File: config.mk
export PLATFORM = asap7
export DESIGN_NAME = conv_layer_ctrl
export DESIGN_NICKNAME = d
export VERILOG_FILES = /design/src/rtl/conv_layer_ctrl.sv
export SDC_FILE = /design/constraint.sdc
export NUM_CORES = 1
export LEC_CHECK = 0
export ABC_AREA = 0
export BUFFER_PORTS_ARGS = -buffer_cell BUFx4_ASAP7_75t_R
export CORE_MARGIN = 1.5
export CORE_UTILIZATION = 50
export CORNER = BC
export CTS_CLUSTER_DIAMETER = 15
export DETAILED_ROUTE_END_ITERATION = 12
export GPL_ROUTABILITY_DRIVEN = 0
export PLACE_DENSITY_LB_ADDON = 0.08
export SLEW_MARGIN = 30
export SYNTH_ARGS = -nofsm -noshare
export SYNTH_HDL_FRONTEND = slang
export SYNTH_SLANG_ARGS = --single-unit
File: constraint.sdc
# times in ps, capacitances in fF
create_clock -name clk -period 910 [get_ports clk]
set_input_delay 136.5 -clock clk [delete_from_list [all_inputs] [get_ports clk]]
set_output_delay 136.5 -clock clk [all_outputs]
set_load 1 [all_outputs]
File: src/rtl/conv_layer_ctrl.sv
// Purpose : sequences one valid-padding, stride-1 convolution layer: walks every output pixel,
//           issues input/weight read indices, strobes the MAC and writes each finished pixel.
// Latency : TAPS+RD_LAT+2 cycles per pixel; compute_done one cycle after the last pixel write.
// Backpr. : none; start is accepted only in IDLE with inmem_wantwrite low, otherwise dropped.
//
// Ports:
//   clk, reset (sync, active-low)      - clock and reset
//   compute_start, inmem_wantwrite     - scheduler start request / input-memory fill in progress
//   compute_done, busy                 - completion pulse / run in progress (start..done)
//   in_index[2:0] {ch,row,col}, w_index - input and weight memory read indices
//   mac_clear, mac_en                  - accumulator clear / accumulate read data
//   out_we, out_index[2:0] {och,row,col} - output memory write strobe and address
module conv_layer_ctrl #(
    parameter int NUM_INPUT  = 16,
    parameter int INPUT_DIM  = 13,
    parameter int NUM_OUTPUT = 32,
    parameter int KERNEL_DIM = 3,
    parameter int RD_LAT     = 1
) (
    input  logic             clk,
    input  logic             reset,
    input  logic             compute_start,
    input  logic             inmem_wantwrite,
    output logic             compute_done,
    output logic             busy,
    output logic [2:0][15:0] in_index,
    output logic [15:0]      w_index,
    output logic             mac_clear,
    output logic             mac_en,
    output logic             out_we,
    output logic [2:0][15:0] out_index
);

    localparam int OUTPUT_DIM = INPUT_DIM - KERNEL_DIM + 1;
    localparam int TAPS       = NUM_INPUT * KERNEL_DIM * KERNEL_DIM;

    localparam logic [15:0] KMAX   = 16'(KERNEL_DIM - 1);
    localparam logic [15:0] CMAX   = 16'(NUM_INPUT - 1);
    localparam logic [15:0] PMAX   = 16'(OUTPUT_DIM - 1);
    localparam logic [15:0] OMAX   = 16'(NUM_OUTPUT - 1);
    localparam logic [15:0] TAPS16 = 16'(TAPS);
    localparam logic [2:0]  DRLAST = 3'(RD_LAT - 1);

    // Weight indices of all output channels must fit the 16-bit index.
    if (NUM_OUTPUT * TAPS > 65536) begin : g_param_err
        $error("conv_layer_ctrl: NUM_OUTPUT*TAPS exceeds 65536");
    end
    if (RD_LAT < 0 || RD_LAT > 4) begin : g_lat_err
        $error("conv_layer_ctrl: RD_LAT must be 0..4");
    end

    typedef enum logic [2:0] {
        S_IDLE, S_CLEAR, S_ACCUM, S_DRAIN, S_WRITE, S_DONE
    } state_t;

    state_t           state_q;
    logic [15:0]      kc_q, kr_q, c_q;        // tap counters
    logic [15:0]      oc_q, row_q, o_q;       // output pixel counters
    logic [15:0]      wbase_q;                // o_q*TAPS, first weight of this output channel
    logic [2:0]       drain_q;
    logic             issue_q;                // a read is being issued this cycle
    logic             done_q, busy_q, clr_q, we_q;
    logic [2:0][15:0] in_idx_q, out_idx_q;
    logic [15:0]      w_q;

    logic [15:0] kc_d, kr_d, c_d, oc_d, row_d, o_d, wbase_d;
    logic        last_tap, last_pix;

    // Next tap and next pixel; kc fastest then kr then c, and oc fastest then row then o.
    always_comb begin
        kc_d = kc_q + 16'd1;
        kr_d = kr_q;
        c_d  = c_q;
        if (kc_q == KMAX) begin
            kc_d = '0;
            kr_d = kr_q + 16'd1;
            if (kr_q == KMAX) begin
                kr_d = '0;
                c_d  = c_q + 16'd1;
            end
        end
        last_tap = (c_q == CMAX) && (kr_q == KMAX) && (kc_q == KMAX);

        oc_d    = oc_q + 16'd1;
        row_d   = row_q;
        o_d     = o_q;
        wbase_d = wbase_q;
        if (oc_q == PMAX) begin
            oc_d  = '0;
            row_d = row_q + 16'd1;
            if (row_q == PMAX) begin
                row_d   = '0;
                o_d     = o_q + 16'd1;
                wbase_d = wbase_q + TAPS16;
            end
        end
        last_pix = (o_q == OMAX) && (row_q == PMAX) && (oc_q == PMAX);
    end

    always_ff @(posedge clk) begin
        if (!reset) begin
            state_q   <= S_IDLE;
            kc_q      <= '0;
            kr_q      <= '0;
            c_q       <= '0;
            oc_q      <= '0;
            row_q     <= '0;
            o_q       <= '0;
            wbase_q   <= '0;
            drain_q   <= '0;
            issue_q   <= 1'b0;
            done_q    <= 1'b0;
            busy_q    <= 1'b0;
            clr_q     <= 1'b0;
            we_q      <= 1'b0;
            in_idx_q  <= '0;
            out_idx_q <= '0;
            w_q       <= '0;
        end else begin
            case (state_q)
                S_IDLE: begin
                    if (compute_start && !inmem_wantwrite) begin
                        state_q <= S_CLEAR;
                        busy_q  <= 1'b1;
                        clr_q   <= 1'b1;
                        kc_q    <= '0;
                        kr_q    <= '0;
                        c_q     <= '0;
                    end
                end
                S_CLEAR: begin
                    // Present tap (0,0,0) of the current pixel in the first ACCUM cycle.
                    clr_q       <= 1'b0;
                    issue_q     <= 1'b1;
                    in_idx_q[2] <= '0;
                    in_idx_q[1] <= row_q;
                    in_idx_q[0] <= oc_q;
                    w_q         <= wbase_q;
                    state_q     <= S_ACCUM;
                end
                S_ACCUM: begin
                    if (last_tap) begin
                        issue_q <= 1'b0;
                        drain_q <= '0;
                        if (RD_LAT == 0) begin
                            state_q   <= S_WRITE;
                            we_q      <= 1'b1;
                            out_idx_q <= {o_q, row_q, oc_q};
                        end else begin
                            state_q <= S_DRAIN;
                        end
                    end else begin
                        kc_q        <= kc_d;
                        kr_q        <= kr_d;
                        c_q         <= c_d;
                        in_idx_q[2] <= c_d;
                        in_idx_q[1] <= row_q + kr_d;
                        in_idx_q[0] <= oc_q + kc_d;
                        // Taps are walked in flat weight order, so the weight index just counts.
                        w_q         <= w_q + 16'd1;
                    end
                end
                S_DRAIN: begin
                    drain_q <= drain_q + 3'd1;
                    if (drain_q == DRLAST) begin
                        state_q   <= S_WRITE;
                        we_q      <= 1'b1;
                        out_idx_q <= {o_q, row_q, oc_q};
                    end
                end
                S_WRITE: begin
                    we_q <= 1'b0;
                    if (last_pix) begin
                        oc_q    <= '0;
                        row_q   <= '0;
                        o_q     <= '0;
                        wbase_q <= '0;
                        done_q  <= 1'b1;
                        state_q <= S_DONE;
                    end else begin
                        oc_q    <= oc_d;
                        row_q   <= row_d;
                        o_q     <= o_d;
                        wbase_q <= wbase_d;
                        clr_q   <= 1'b1;
                        kc_q    <= '0;
                        kr_q    <= '0;
                        c_q     <= '0;
                        state_q <= S_CLEAR;
                    end
                end
                S_DONE: begin
                    done_q    <= 1'b0;
                    busy_q    <= 1'b0;
                    in_idx_q  <= '0;
                    out_idx_q <= '0;
                    w_q       <= '0;
                    state_q   <= S_IDLE;
                end
                default: state_q <= S_IDLE;
            endcase
        end
    end

    // mac_en follows the issue strobe by the memory read latency.
    if (RD_LAT == 0) begin : g_nodly
        assign mac_en = issue_q;
    end else begin : g_dly
        logic [RD_LAT-1:0] dly_q;
        if (RD_LAT == 1) begin : g_one
            always_ff @(posedge clk) begin
                if (!reset) dly_q <= '0;
                else        dly_q <= issue_q;
            end
        end else begin : g_many
            always_ff @(posedge clk) begin
                if (!reset) dly_q <= '0;
                else        dly_q <= {dly_q[RD_LAT-2:0], issue_q};
            end
        end
        assign mac_en = dly_q[RD_LAT-1];
    end

    assign compute_done = done_q;
    assign busy         = busy_q;
    assign mac_clear    = clr_q;
    assign out_we       = we_q;
    assign in_index     = in_idx_q;
    assign out_index    = out_idx_q;
    assign w_index      = w_q;

endmodule

==> metrics.log, run 1 <==
INFO  metric layout.core_utilization = 54.6%
INFO  metric p_int = 0.742 mW
INFO  metric final.min_clock_period = 537 ps
INFO  metric cts.path.max_buffers = 3
INFO  metric final_cell_count_no_fill = 1928
INFO  metric dr.first_iter.drc_count = 563
INFO  metric tritoncts_num_sinks = 232
INFO  metric mostFrequentLayoutCell = DFFHQNx1
INFO  metric report.final.slew_viol_count = 0
INFO  metric portBuffers = 120
INFO  metric netlist.area_leader.share = 32.0%
INFO  metric grt_start_max_net_pins = 80
INFO  metric critPathArrivalTime = 603 ps
INFO  metric cts-root-buf = BUFx4
INFO  metric cts_resized = 0
INFO  metric async_reset_ff_share = 0%
INFO  metric overflow = 0
INFO  metric ff2ff_path_depth = 17
INFO  metric global_routing_usage_summed_across_all_routing_layers = 10.3%
INFO  metric min_delay_path_depth = 1
INFO  metric finalHoldViolations = 0
INFO  metric reg2reg_setup_slack = 373 ps
INFO  metric core_region_area = 416 um2
INFO  metric crit_type = reg -> reg
INFO  metric synth_top_cells_by_area = DFFHQNx1, XNOR2x2, OA21x2
INFO  metric cts-buffers-inserted = 28
INFO  metric synth_nets = 1733
INFO  metric largest_area_contributor_in_the_synthesized_netlist = DFFHQNx1
INFO  metric maxCapViolCount = 0
INFO  metric clock_network_latency_to_the_later_pin_of_the_worst_skew_pair = 77 ps
INFO  metric core.rowCount = 75
INFO  metric seqPwrFrac = 42.1%
INFO  metric p_leak = 154 nW
INFO  metric ys_ff_latch = 232
INFO  metric sw_frac_of_total = 29.7%
INFO  metric crit_chain = INVx1 -> OR5x1 -> AO211x2 -> AOI211x1 -> FAx1 -> OR3x1 -> OA211x2 -> OA31x2 -> AND3x1 -> OR3x1 -> AOI211x1 -> AOI211x1 -> OA211x2 -> OA21x2 -> OR3x1 -> AOI21x1 -> OA31x2
INFO  metric pin_count = 121
INFO  metric maxSlewHeadroom = 47.0%
INFO  metric hold_path.startpoint = issue_q
INFO  metric ant_nets = 0
INFO  metric antennaDiodeCount = 0
INFO  metric critical_path.reg2reg.endpoint = in_index[30]
INFO  metric timing_worst_slew_pin_value = 170 ps
INFO  metric syn_to_final_growth = 7.41%
INFO  metric unrepaired_setup_endpoints_after_global_routing = no
INFO  metric setup_tns = 0 ps
INFO  metric cpPeakStageDelay = 72 ps
INFO  metric finalCritPeriodShare = 59.0%
INFO  metric p_per_area = 4650 nW/um2
INFO  metric required = 976 ps
INFO  metric post_cts.repair.setup_buffers = 0
INFO  metric clk_pin_slew_worst_paths = 13 ps
INFO  metric remaining_drc_errors = 0
INFO  metric cts_hold_repair.buffers = 0
INFO  metric cts_htree_levels = 1
INFO  metric routed_wirelength = 4.94 mm
INFO  metric dp.cells = 1876
INFO  metric peakVddDrop = 1870 uV
INFO  metric dr.pass1.iters = 4
INFO  metric final.fill_count = 2235
INFO  metric cp-start-kind = flip-flop
INFO  metric cp_slowest_cell = DFFHQNx1
INFO  metric synthesis.instances = 1727
INFO  metric worst_setup_skew_after_layout = 6.25 ps
INFO  metric netSwitchingPower = 0.314 mW
INFO  metric floorplan.initialDensity = 50.8%
INFO  metric finalSetupViolCount = 0
INFO  metric die_span_x = 23.6 um
INFO  metric ys_warn_count = 1
INFO  metric chipHeight = 23.6 um
INFO  metric holdPathEnd = mac_en
INFO  metric worstHoldPathType = reg -> reg
INFO  metric fmax = 1860 MHz
INFO  metric most-common-layout-cells = DFFHQNx1, INVx1, BUFx4
INFO  metric dieArea = 555 um2
INFO  metric grt_pass1_wl = 7.54 mm
INFO  metric cp-end-kind = flip-flop
INFO  metric wl_per_cell = 2.56 um
INFO  metric grt_pass1_vias = 14000
INFO  metric post_drt_via_cell_ratio = 8.10
INFO  metric syn_avg_cell_area = 0.122 um2
INFO  metric clkPwrFrac = 31.9%
INFO  metric worst-path-max-fanout = 15
INFO  metric dp.final_hpwl = 3.41 mm
INFO  metric tritoncts = done
INFO  metric post_synthesis_cell_type_count = 47
INFO  metric p_comb_share = 26.0%
INFO  metric run_status = finished clean
INFO  metric layout-drive-gt1-share = 36.4%
INFO  metric num_vias = 15600
INFO  metric syn-cell-area = 211 um2
INFO  metric regToRegStartpoint = kc_q[0]
INFO  metric synth_flop_cell = DFFHQNx1
INFO  metric nNetsFinal = 1762
INFO  metric synth_seq_area_share = 32.0%
worst max path at each step:
stage                   from      endpoint  slack, ps  depth (start not counted)
detailed placement   kc_q[0]  in_index[30]        380                         17
global placement     kc_q[0]  in_index[30]        388                         17
finish               kc_q[0]  in_index[30]        373                         17
floorplan           kc_q[12]  in_index[30]        441                         21
CTS                  kc_q[0]  in_index[30]        378                         17
global route         kc_q[0]  in_index[30]        356                         17
worst max-delay path: cells and delay by family, from the launching register on:
kind / cells / cell delay, ps
compound gates: 10 / 230
simple gates: 5 / 152
flops: 1 / 72
fa+ha+maj: 1 / 47
buf+inv: 1 / 16
through the flow:
step | instance area [um2] | setup WS [ps] | hold slack, ps | power, mW
after global routing | 227 | 356 | 33.1 | 1.09
after floorplan | 211 | 441 | 33.8 | 0.661
final | 227 | 373 | 31.8 | 1.06
after global placement | 219 | 388 | 34.4 | 0.730
after CTS | 227 | 378 | 32.8 | 1.06
after detailed placement | 220 | 380 | 34.4 | 0.732
sequential cells by signal, summed over array words and instances (netlist names):
| signal | count |
|---|---|
| row_q | 16 |
| state_q | 3 |
| o_q | 16 |
| kc_q | 16 |
| out_we | 1 |
| busy | 1 |
| mac_en | 1 |
| c_q | 16 |
| drain_q | 3 |
| oc_q | 16 |
| in_index | 48 |
| compute_done | 1 |
| issue_q | 1 |
| mac_clear | 1 |
| kr_q | 16 |
| out_index | 48 |
| wbase_q | 12 |
| w_index | 16 |
cell usage after synthesis (all sizes together), types with 33 or more instances:
master / number
AO21: 77
AND4: 33
AND2: 101
NOR2: 87
DFFHQN: 232
OR2: 46
OR3: 120
OA21: 111
OA211: 69
AND3: 80
BUF: 131
NAND2: 89
INV: 213
XNOR2: 75
power groups by stage:
stage          logic, mW  clock network [mW]  registers (mW)
6_report           0.274               0.337           0.445
5_1_grt            0.288               0.354           0.446
4_1_cts            0.276               0.340           0.445
3_5_place_dp       0.275                   0           0.457
3_3_place_gp       0.273                   0           0.457
2_1_floorplan      0.209                   0           0.452
routing by layer:
| layer | global-route usage, % | vias to the layer above | routed length, um |
|---|---|---|---|
| M1 | - | 5977 | - |
| M2 | 25.0 | 8691 | 1980 |
| M3 | 21.0 | 818 | 2400 |
| M4 | 2.44 | 122 | 452 |
| M5 | 1.65 | 0 | 109 |
| M6 | 0 | 0 | 0 |
| M7 | 0 | - | 0 |
kinds of logic after synthesis:
family	share of synthesized area (%)
xor+xnor	7.31
fa+ha+maj	0.939
flops	32.0
simple gates	26.9
buf+inv	9.07
compound gates	23.7
layout make-up:
type	count	area, um2	area share, %
Clock inverter	3	0.219	0.0964
Sequential cell	232	67.7	29.8
Multi-Input combinational cell	1151	124	54.9
Clock buffer	49	7.06	3.11
Timing Repair Buffer	130	13.8	6.07
Inverter	213	9.33	4.11
Tap cell	150	4.37	1.93
No activity file was read; power rests on OpenSTA's default activity.
==> run 2, diff against run 1 <==
==> constraint.sdc (replaced) <==
# times in ps, capacitances in fF
create_clock -name clk -period 500 [get_ports clk]
set_input_delay 75 -clock clk [delete_from_list [all_inputs] [get_ports clk]]
set_output_delay 75 -clock clk [all_outputs]
set_load 1 [all_outputs]
==> run 2 against run 1 <==
First-iteration DRC count is 28% lower. Wire length is 2.2% higher. Register-to-register slack worse by 340 ps. Final area is 0.39% higher.
==> metrics.log, run 2 (synthesis results as in run 1) <==
INFO  metric run_status = finished clean
INFO  metric maxSlewHeadroom = 50.0% (+3.0 points)
INFO  metric portBuffers = 120 (unchanged)
INFO  metric dieArea = 555 um2 (unchanged)
INFO  metric clock_network_latency_to_the_later_pin_of_the_worst_skew_pair = 77 ps (about the same)
INFO  metric cts_hold_repair.buffers = 0 (unchanged)
INFO  metric tritoncts_num_sinks = 232 (unchanged)
INFO  metric mostFrequentLayoutCell = DFFHQNx1
INFO  metric layout.cell_area.non_filler = 228 um2 (+0.39%)
INFO  metric antennaDiodeCount = 0 (unchanged)
INFO  metric floorplan.initialDensity = 50.8% (unchanged)
INFO  metric grt_pass1_vias = 14100 (+1.3%)
INFO  metric cp-start-kind = flip-flop
INFO  metric tritoncts = done
INFO  metric cts.path.max_buffers = 3 (unchanged)
INFO  metric routed_wirelength = 5.05 mm (+2.2%)
INFO  metric layout-drive-gt1-share = 37.1% (+0.69 points)
INFO  metric p_leak = 157 nW (+1.6%)
INFO  metric post_cts.repair.setup_buffers = 0 (unchanged)
INFO  metric remaining_drc_errors = 0 (unchanged)
INFO  metric dr.first_iter.drc_count = 408 (-28%)
INFO  metric wl_per_cell = 2.59 um (+1.1%)
INFO  metric clk_pin_slew_worst_paths = 12 ps (about the same)
INFO  metric seqCellArea = 67.7 um2 (unchanged)
INFO  metric pin_count = 121 (unchanged)
INFO  metric unrepaired_setup_endpoints_after_global_routing = no
INFO  metric cts_resized = 0 (unchanged)
INFO  metric maxCapViolCount = 0 (unchanged)
INFO  metric global_routing_usage_summed_across_all_routing_layers = 10.6% (+0.27 points)
INFO  metric p_per_area = 8260 nW/um2 (+78%)
INFO  metric finalCritPeriodShare = 93.6% (+35 points)
INFO  metric detailed_place.area = 221 um2 (+0.74%)
INFO  metric nNetsFinal = 1789 (+1.5%)
INFO  metric final.min_clock_period = 468 ps (-69.2 ps)
INFO  metric ant_nets = 0 (unchanged)
INFO  metric cp-end-kind = flip-flop
INFO  metric finalSetupViolCount = 0 (unchanged)
INFO  metric cts_htree_levels = 1 (unchanged)
INFO  metric grt_pass1_wl = 7.72 mm (+2.4%)
INFO  metric core_region_area = 416 um2 (unchanged)
INFO  metric syn_to_final_growth = 7.82%
INFO  metric num_vias = 15800 (+1.1%)
INFO  metric peakVddDrop = 3370 uV (+80%)
INFO  metric overflow = 0 (unchanged)
INFO  metric worstHoldPathType = reg -> reg
INFO  metric worst_setup_skew_after_layout = 6.26 ps (+0.0142 ps)
INFO  metric dp.final_hpwl = 3.54 mm (+3.8%)
INFO  metric post_drt_via_cell_ratio = 8.09 (about the same)
INFO  metric worst-path-max-fanout = 7 (-8)
INFO  metric cts-root-buf = BUFx4
INFO  metric required = 567 ps (-409 ps)
INFO  metric grt_start_max_net_pins = 65 (-19%)
INFO  metric core.rowCount = 75 (unchanged)
INFO  metric multi_input_comb_area = 124 um2 (about the same)
INFO  metric setup_tns = 0 ps (unchanged)
INFO  metric fmax = 2140 MHz (+15%)
INFO  metric most-common-layout-cells = DFFHQNx1, INVx1, BUFx4
INFO  metric dr.pass1.iters = 4 (unchanged)
INFO  metric chipHeight = 23.6 um (unchanged)
INFO  metric cts-buffers-inserted = 29 (+3.6%)
INFO  metric final.fill_count = 2270 (+1.6%)
INFO  metric die_span_x = 23.6 um (unchanged)
INFO  metric report.final.slew_viol_count = 0 (unchanged)
INFO  metric power.total = 1.88 mW (+78%)
INFO  metric finalHoldViolations = 0 (unchanged)
INFO  metric critPathArrivalTime = 535 ps (-68 ps)
INFO  metric crit_type = reg -> reg
INFO  metric timing_worst_slew_pin_value = 160 ps (-9.63 ps)
INFO  metric layout.core_utilization = 54.8% (+0.21 points)
-- run 2: cell types whose count changed in the layout (fill, tap and decap cells not counted), sizes merged --
| cell | delta |
|---|---|
| BUF | +22 |
| INV | -1 |
-- run 2: final timing paths --
check          start            to  slack (ps)  cells past startpoint
max reg2reg  kc_q[3]  in_index[30]          32                     17
min          issue_q        mac_en          35                      1
max          kc_q[3]  in_index[30]          32                     17
min reg2reg  issue_q        mac_en          35                      1
-- run 2: power by group --
group / total (mW) / internal (mW) / switching [mW]
registers: 0.809 / 0.785 / 0.0238
clock network: 0.570 / 0.311 / 0.260
logic: 0.502 / 0.220 / 0.281
-- run 2: final cells by class --
type                            count  share of cell area (%)
Timing Repair Buffer              156                    6.79
Clock inverter                      2                  0.0640
Sequential cell                   232                    29.7
Tap cell                          150                    1.92
Inverter                          213                    4.10
Multi-Input combinational cell   1151                    54.6
Clock buffer                       45                    2.80
-- run 2: routing by layer --
metal  wire length (um)  global-route usage (%)  vias to the layer above
M7                    0                       0                        -
M6                    0                       0                        0
M5                  101                    1.61                        0
M4                  450                    2.17                      123
M3                 2430                    21.7                      938
M2                 2060                    25.8                     8689
M1                    -                       -                     6024
-- run 2: metrics by stage --
stage	instances	hold slack [ps]	worst slack, ps
after floorplan	1727	33.8	31.4
after global placement	1902	34.6	36.8
after detailed placement	1902	34.7	33.6
after CTS	1949	35.1	33.6
after global routing	1949	37.3	16.9
final	1949	35.1	32.0
-- run 2: critical path, cell delays in order (launching register included) --
cell      delay, ps
DFFHQNx1         53
AND4x1           35
AND5x2           41
AO31x2           19
OA31x2           26
FAx1             21
BUFx3            24
OR4x1            28
AO211x2          17
AND3x1           11
OR3x1            25
AOI211x1         22
AOI211x1         26
OA211x2          33
OA21x2           19
OR3x1            22
AOI21x1          11
OA31x2           21
==> run 3, diff against run 2 <==
--- a/config.mk
+++ b/config.mk
@@ -7,6 +7,7 @@
 export LEC_CHECK = 0
 export ABC_AREA = 0
 export BUFFER_PORTS_ARGS = -buffer_cell BUFx4_ASAP7_75t_R
+export CORE_ASPECT_RATIO = 1.25
 export CORE_MARGIN = 1.5
 export CORE_UTILIZATION = 50
 export CORNER = BC
@@ -14,6 +15,7 @@
 export DETAILED_ROUTE_END_ITERATION = 12
 export GPL_ROUTABILITY_DRIVEN = 0
 export PLACE_DENSITY_LB_ADDON = 0.08
+export SKIP_LAST_GASP = 1
 export SLEW_MARGIN = 30
 export SYNTH_ARGS = -nofsm -noshare
 export SYNTH_HDL_FRONTEND = slang
==> run 3 against run 2 <==
Sequential share of layout area shrank 0.051 points. Hold slack lost 5.2 ps. Utilization is essentially flat. Final area grew 0.17%.
==> metrics.log, run 3 (synthesis results as in run 1) <==
INFO  metric sw_frac_of_total = 30.0% (-0.045 points)
INFO  metric crit_type = reg -> reg
INFO  metric cts.path.max_buffers = 3 (unchanged)
INFO  metric cts_hold_repair.buffers = 0 (unchanged)
INFO  metric cp_slowest_cell = DFFHQNx1
INFO  metric finalSetupViolCount = 0 (unchanged)
INFO  metric p_leak = 157 nW (+0.47%)
INFO  metric chipHeight = 26.0 um (+10%)
INFO  metric dr.first_iter.drc_count = 333 (-18%)
INFO  metric clk_pin_slew_worst_paths = 15 ps (+2 ps)
INFO  metric seqPwrFrac = 43.2% (+0.2 points)
INFO  metric required = 556 ps (-10 ps)
INFO  metric grt_start_max_net_pins = 116 (+78%)
INFO  metric cts_htree_levels = 1 (unchanged)
INFO  metric cpPeakStageDelay = 53 ps (about the same)
INFO  metric global_routing_usage_summed_across_all_routing_layers = 10.2% (-0.43 points)
INFO  metric core.rowCount = 84 (+12%)
INFO  metric post_cts.repair.setup_buffers = 0 (unchanged)
INFO  metric core_region_area = 416 um2 (+0.21%)
INFO  metric p_per_area = 8190 nW/um2 (-0.89%)
INFO  metric ant_nets = 0 (unchanged)
INFO  metric cp-start-kind = flip-flop
INFO  metric m3_length = 2.42 mm (-0.62%)
INFO  metric wl_m2 = 1.98 mm (-4.2%)
INFO  metric worst-path-max-fanout = 7 (unchanged)
INFO  metric reg2reg_setup_slack = 38 ps (+6 ps)
INFO  metric mostFrequentLayoutCell = DFFHQNx1
INFO  metric final.min_clock_period = 462 ps (-6.45 ps)
INFO  metric post_drt_via_cell_ratio = 7.92 (-2.2%)
INFO  metric cp-end-kind = flip-flop
INFO  metric netSwitchingPower = 0.560 mW (-0.87%)
INFO  metric worst_setup_skew_after_layout = 7.09 ps (+0.835 ps)
INFO  metric cts_resized = 0 (unchanged)
INFO  metric grt_pass1_vias = 13900 (-1.5%)
INFO  metric p_comb_share = 26.5% (-0.2 points)
INFO  metric nNetsFinal = 1779 (-0.56%)
INFO  metric fmax = 2170 MHz (+1.4%)
INFO  metric finalHoldViolations = 0 (unchanged)
INFO  metric layout.core_utilization = 54.8% (about the same)
INFO  metric tritoncts = done
INFO  metric p_int = 1.31 mW (-0.66%)
INFO  metric floorplan.initialDensity = 50.7% (-0.11 points)
INFO  metric clkPwrFrac = 30.3% (about the same)
INFO  metric cts-buffers-inserted = 14 (-52%)
INFO  metric dr.pass1.iters = 4 (unchanged)
INFO  metric clock_network_latency_to_the_later_pin_of_the_worst_skew_pair = 65 ps (-13 ps)
INFO  metric peakVddDrop = 3500 uV (+3.9%)
INFO  metric die_span_x = 21.4 um (-9.2%)
INFO  metric report.final.slew_viol_count = 0 (unchanged)
INFO  metric crit_chain = AND4x1 -> AND5x2 -> AO31x2 -> OA31x2 -> FAx1 -> BUFx3 -> OR4x1 -> AO211x2 -> AND3x1 -> OR3x1 -> AOI211x1 -> AOI211x1 -> OA211x2 -> OA21x2 -> OR3x1 -> AOI21x1 -> OA31x2
INFO  metric dp.final_hpwl = 3.53 mm (-0.31%)
INFO  metric pin_count = 121 (unchanged)
INFO  metric worstHoldPathType = reg -> reg
INFO  metric remaining_drc_errors = 0 (unchanged)
INFO  metric overflow = 0 (unchanged)
INFO  metric cts-root-buf = BUFx8
INFO  metric routed_wirelength = 4.83 mm (-4.4%)
INFO  metric syn_to_final_growth = 8.01%
INFO  metric tritoncts_num_sinks = 232 (unchanged)
INFO  metric power.total = 1.87 mW (-0.72%)
INFO  metric route.m4.wl = 356 um (-21%)
INFO  metric dieArea = 555 um2 (+0.15%)
INFO  metric maxSlewHeadroom = 44.3% (-5.7 points)
INFO  metric layout-drive-gt1-share = 36.4% (-0.64 points)
INFO  metric timing_worst_slew_pin_value = 178 ps (+18.1 ps)
INFO  metric portBuffers = 120 (unchanged)
INFO  metric wl_per_cell = 2.48 um (-4.4%)
INFO  metric setup_tns = 0 ps (unchanged)
INFO  metric maxCapViolCount = 0 (unchanged)
INFO  metric run_status = finished clean
INFO  metric finalCritPeriodShare = 92.3% (-1.3 points)
INFO  metric grt_pass1_wl = 7.44 mm (-3.6%)
INFO  metric critPathArrivalTime = 518 ps (-17 ps)
INFO  metric antennaDiodeCount = 0 (unchanged)
INFO  metric num_vias = 15400 (-2.2%)
INFO  metric unrepaired_setup_endpoints_after_global_routing = no
INFO  metric most-common-layout-cells = DFFHQNx1, INVx1, BUFx4
==> run 3: cell count changes in the layout (fill, tap and decap cells not counted), moves of 3 or more <==
cell	before	now
BUFx8	26	3
BUFx16f	0	12
BUFx2	8	1
BUFx4f	8	2
BUFx3	35	40
BUFx4	123	120
==> run 3: worst paths after layout <==
path / from / to / cells past startpoint
setup reg to reg: kc_q[3] / in_index[30] / 17
hold / removal: issue_q / mac_en / 1
setup / recovery: kc_q[3] / in_index[30] / 17
hold reg to reg: issue_q / mac_en / 1
==> run 3: area by class of cell <==
cell class / count / area (um2)
Clock inverter: 4 / 0.598
Sequential cell: 232 / 67.7
Timing Repair Buffer: 161 / 15.9
Tap cell: 168 / 4.90
Inverter: 213 / 9.33
Clock buffer: 20 / 5.35
Fill cell: 2215 / 188
Multi-Input combinational cell: 1151 / 124
==> run 3: per-stage QoR <==
stage          setup WS [ps]  hold WS [ps]  area [um2]  std cells
6_report                38.4          29.9         228       1949
5_1_grt                 23.8          31.5         228       1949
4_1_cts                 36.8          31.5         228       1949
3_5_place_dp            36.5          34.9         222       1925
3_3_place_gp            40.5          34.9         222       1925
2_1_floorplan           31.4          33.8         211       1727
==> run 3: power by group through the flow <==
stage                     Clock [mW]  Combinational, mW  Sequential, mW
final                          0.565              0.495           0.807
after detailed placement           0              0.498           0.831
after CTS                      0.572              0.499           0.808
after global routing           0.590              0.518           0.808
after global placement             0              0.496           0.832
after floorplan                    0              0.381           0.823
==> run 3: critical path, delay by kind of cell (launching register included) <==
kind            cells  cell delay (ps)
compound gates      9              191
fa+ha+maj           1               21
buf+inv             1               24
flops               1               53
simple gates        6              161
==> run 3: metal layers <==
metal	track usage [%]	share of wire (%)	vias to the layer above
M5	1.33	1.5	0
M4	1.92	7.4	97
M6	0	0	0
M2	24.3	41	8625
M7	0	0	-
M1	-	-	5998
M3	21.3	50	712
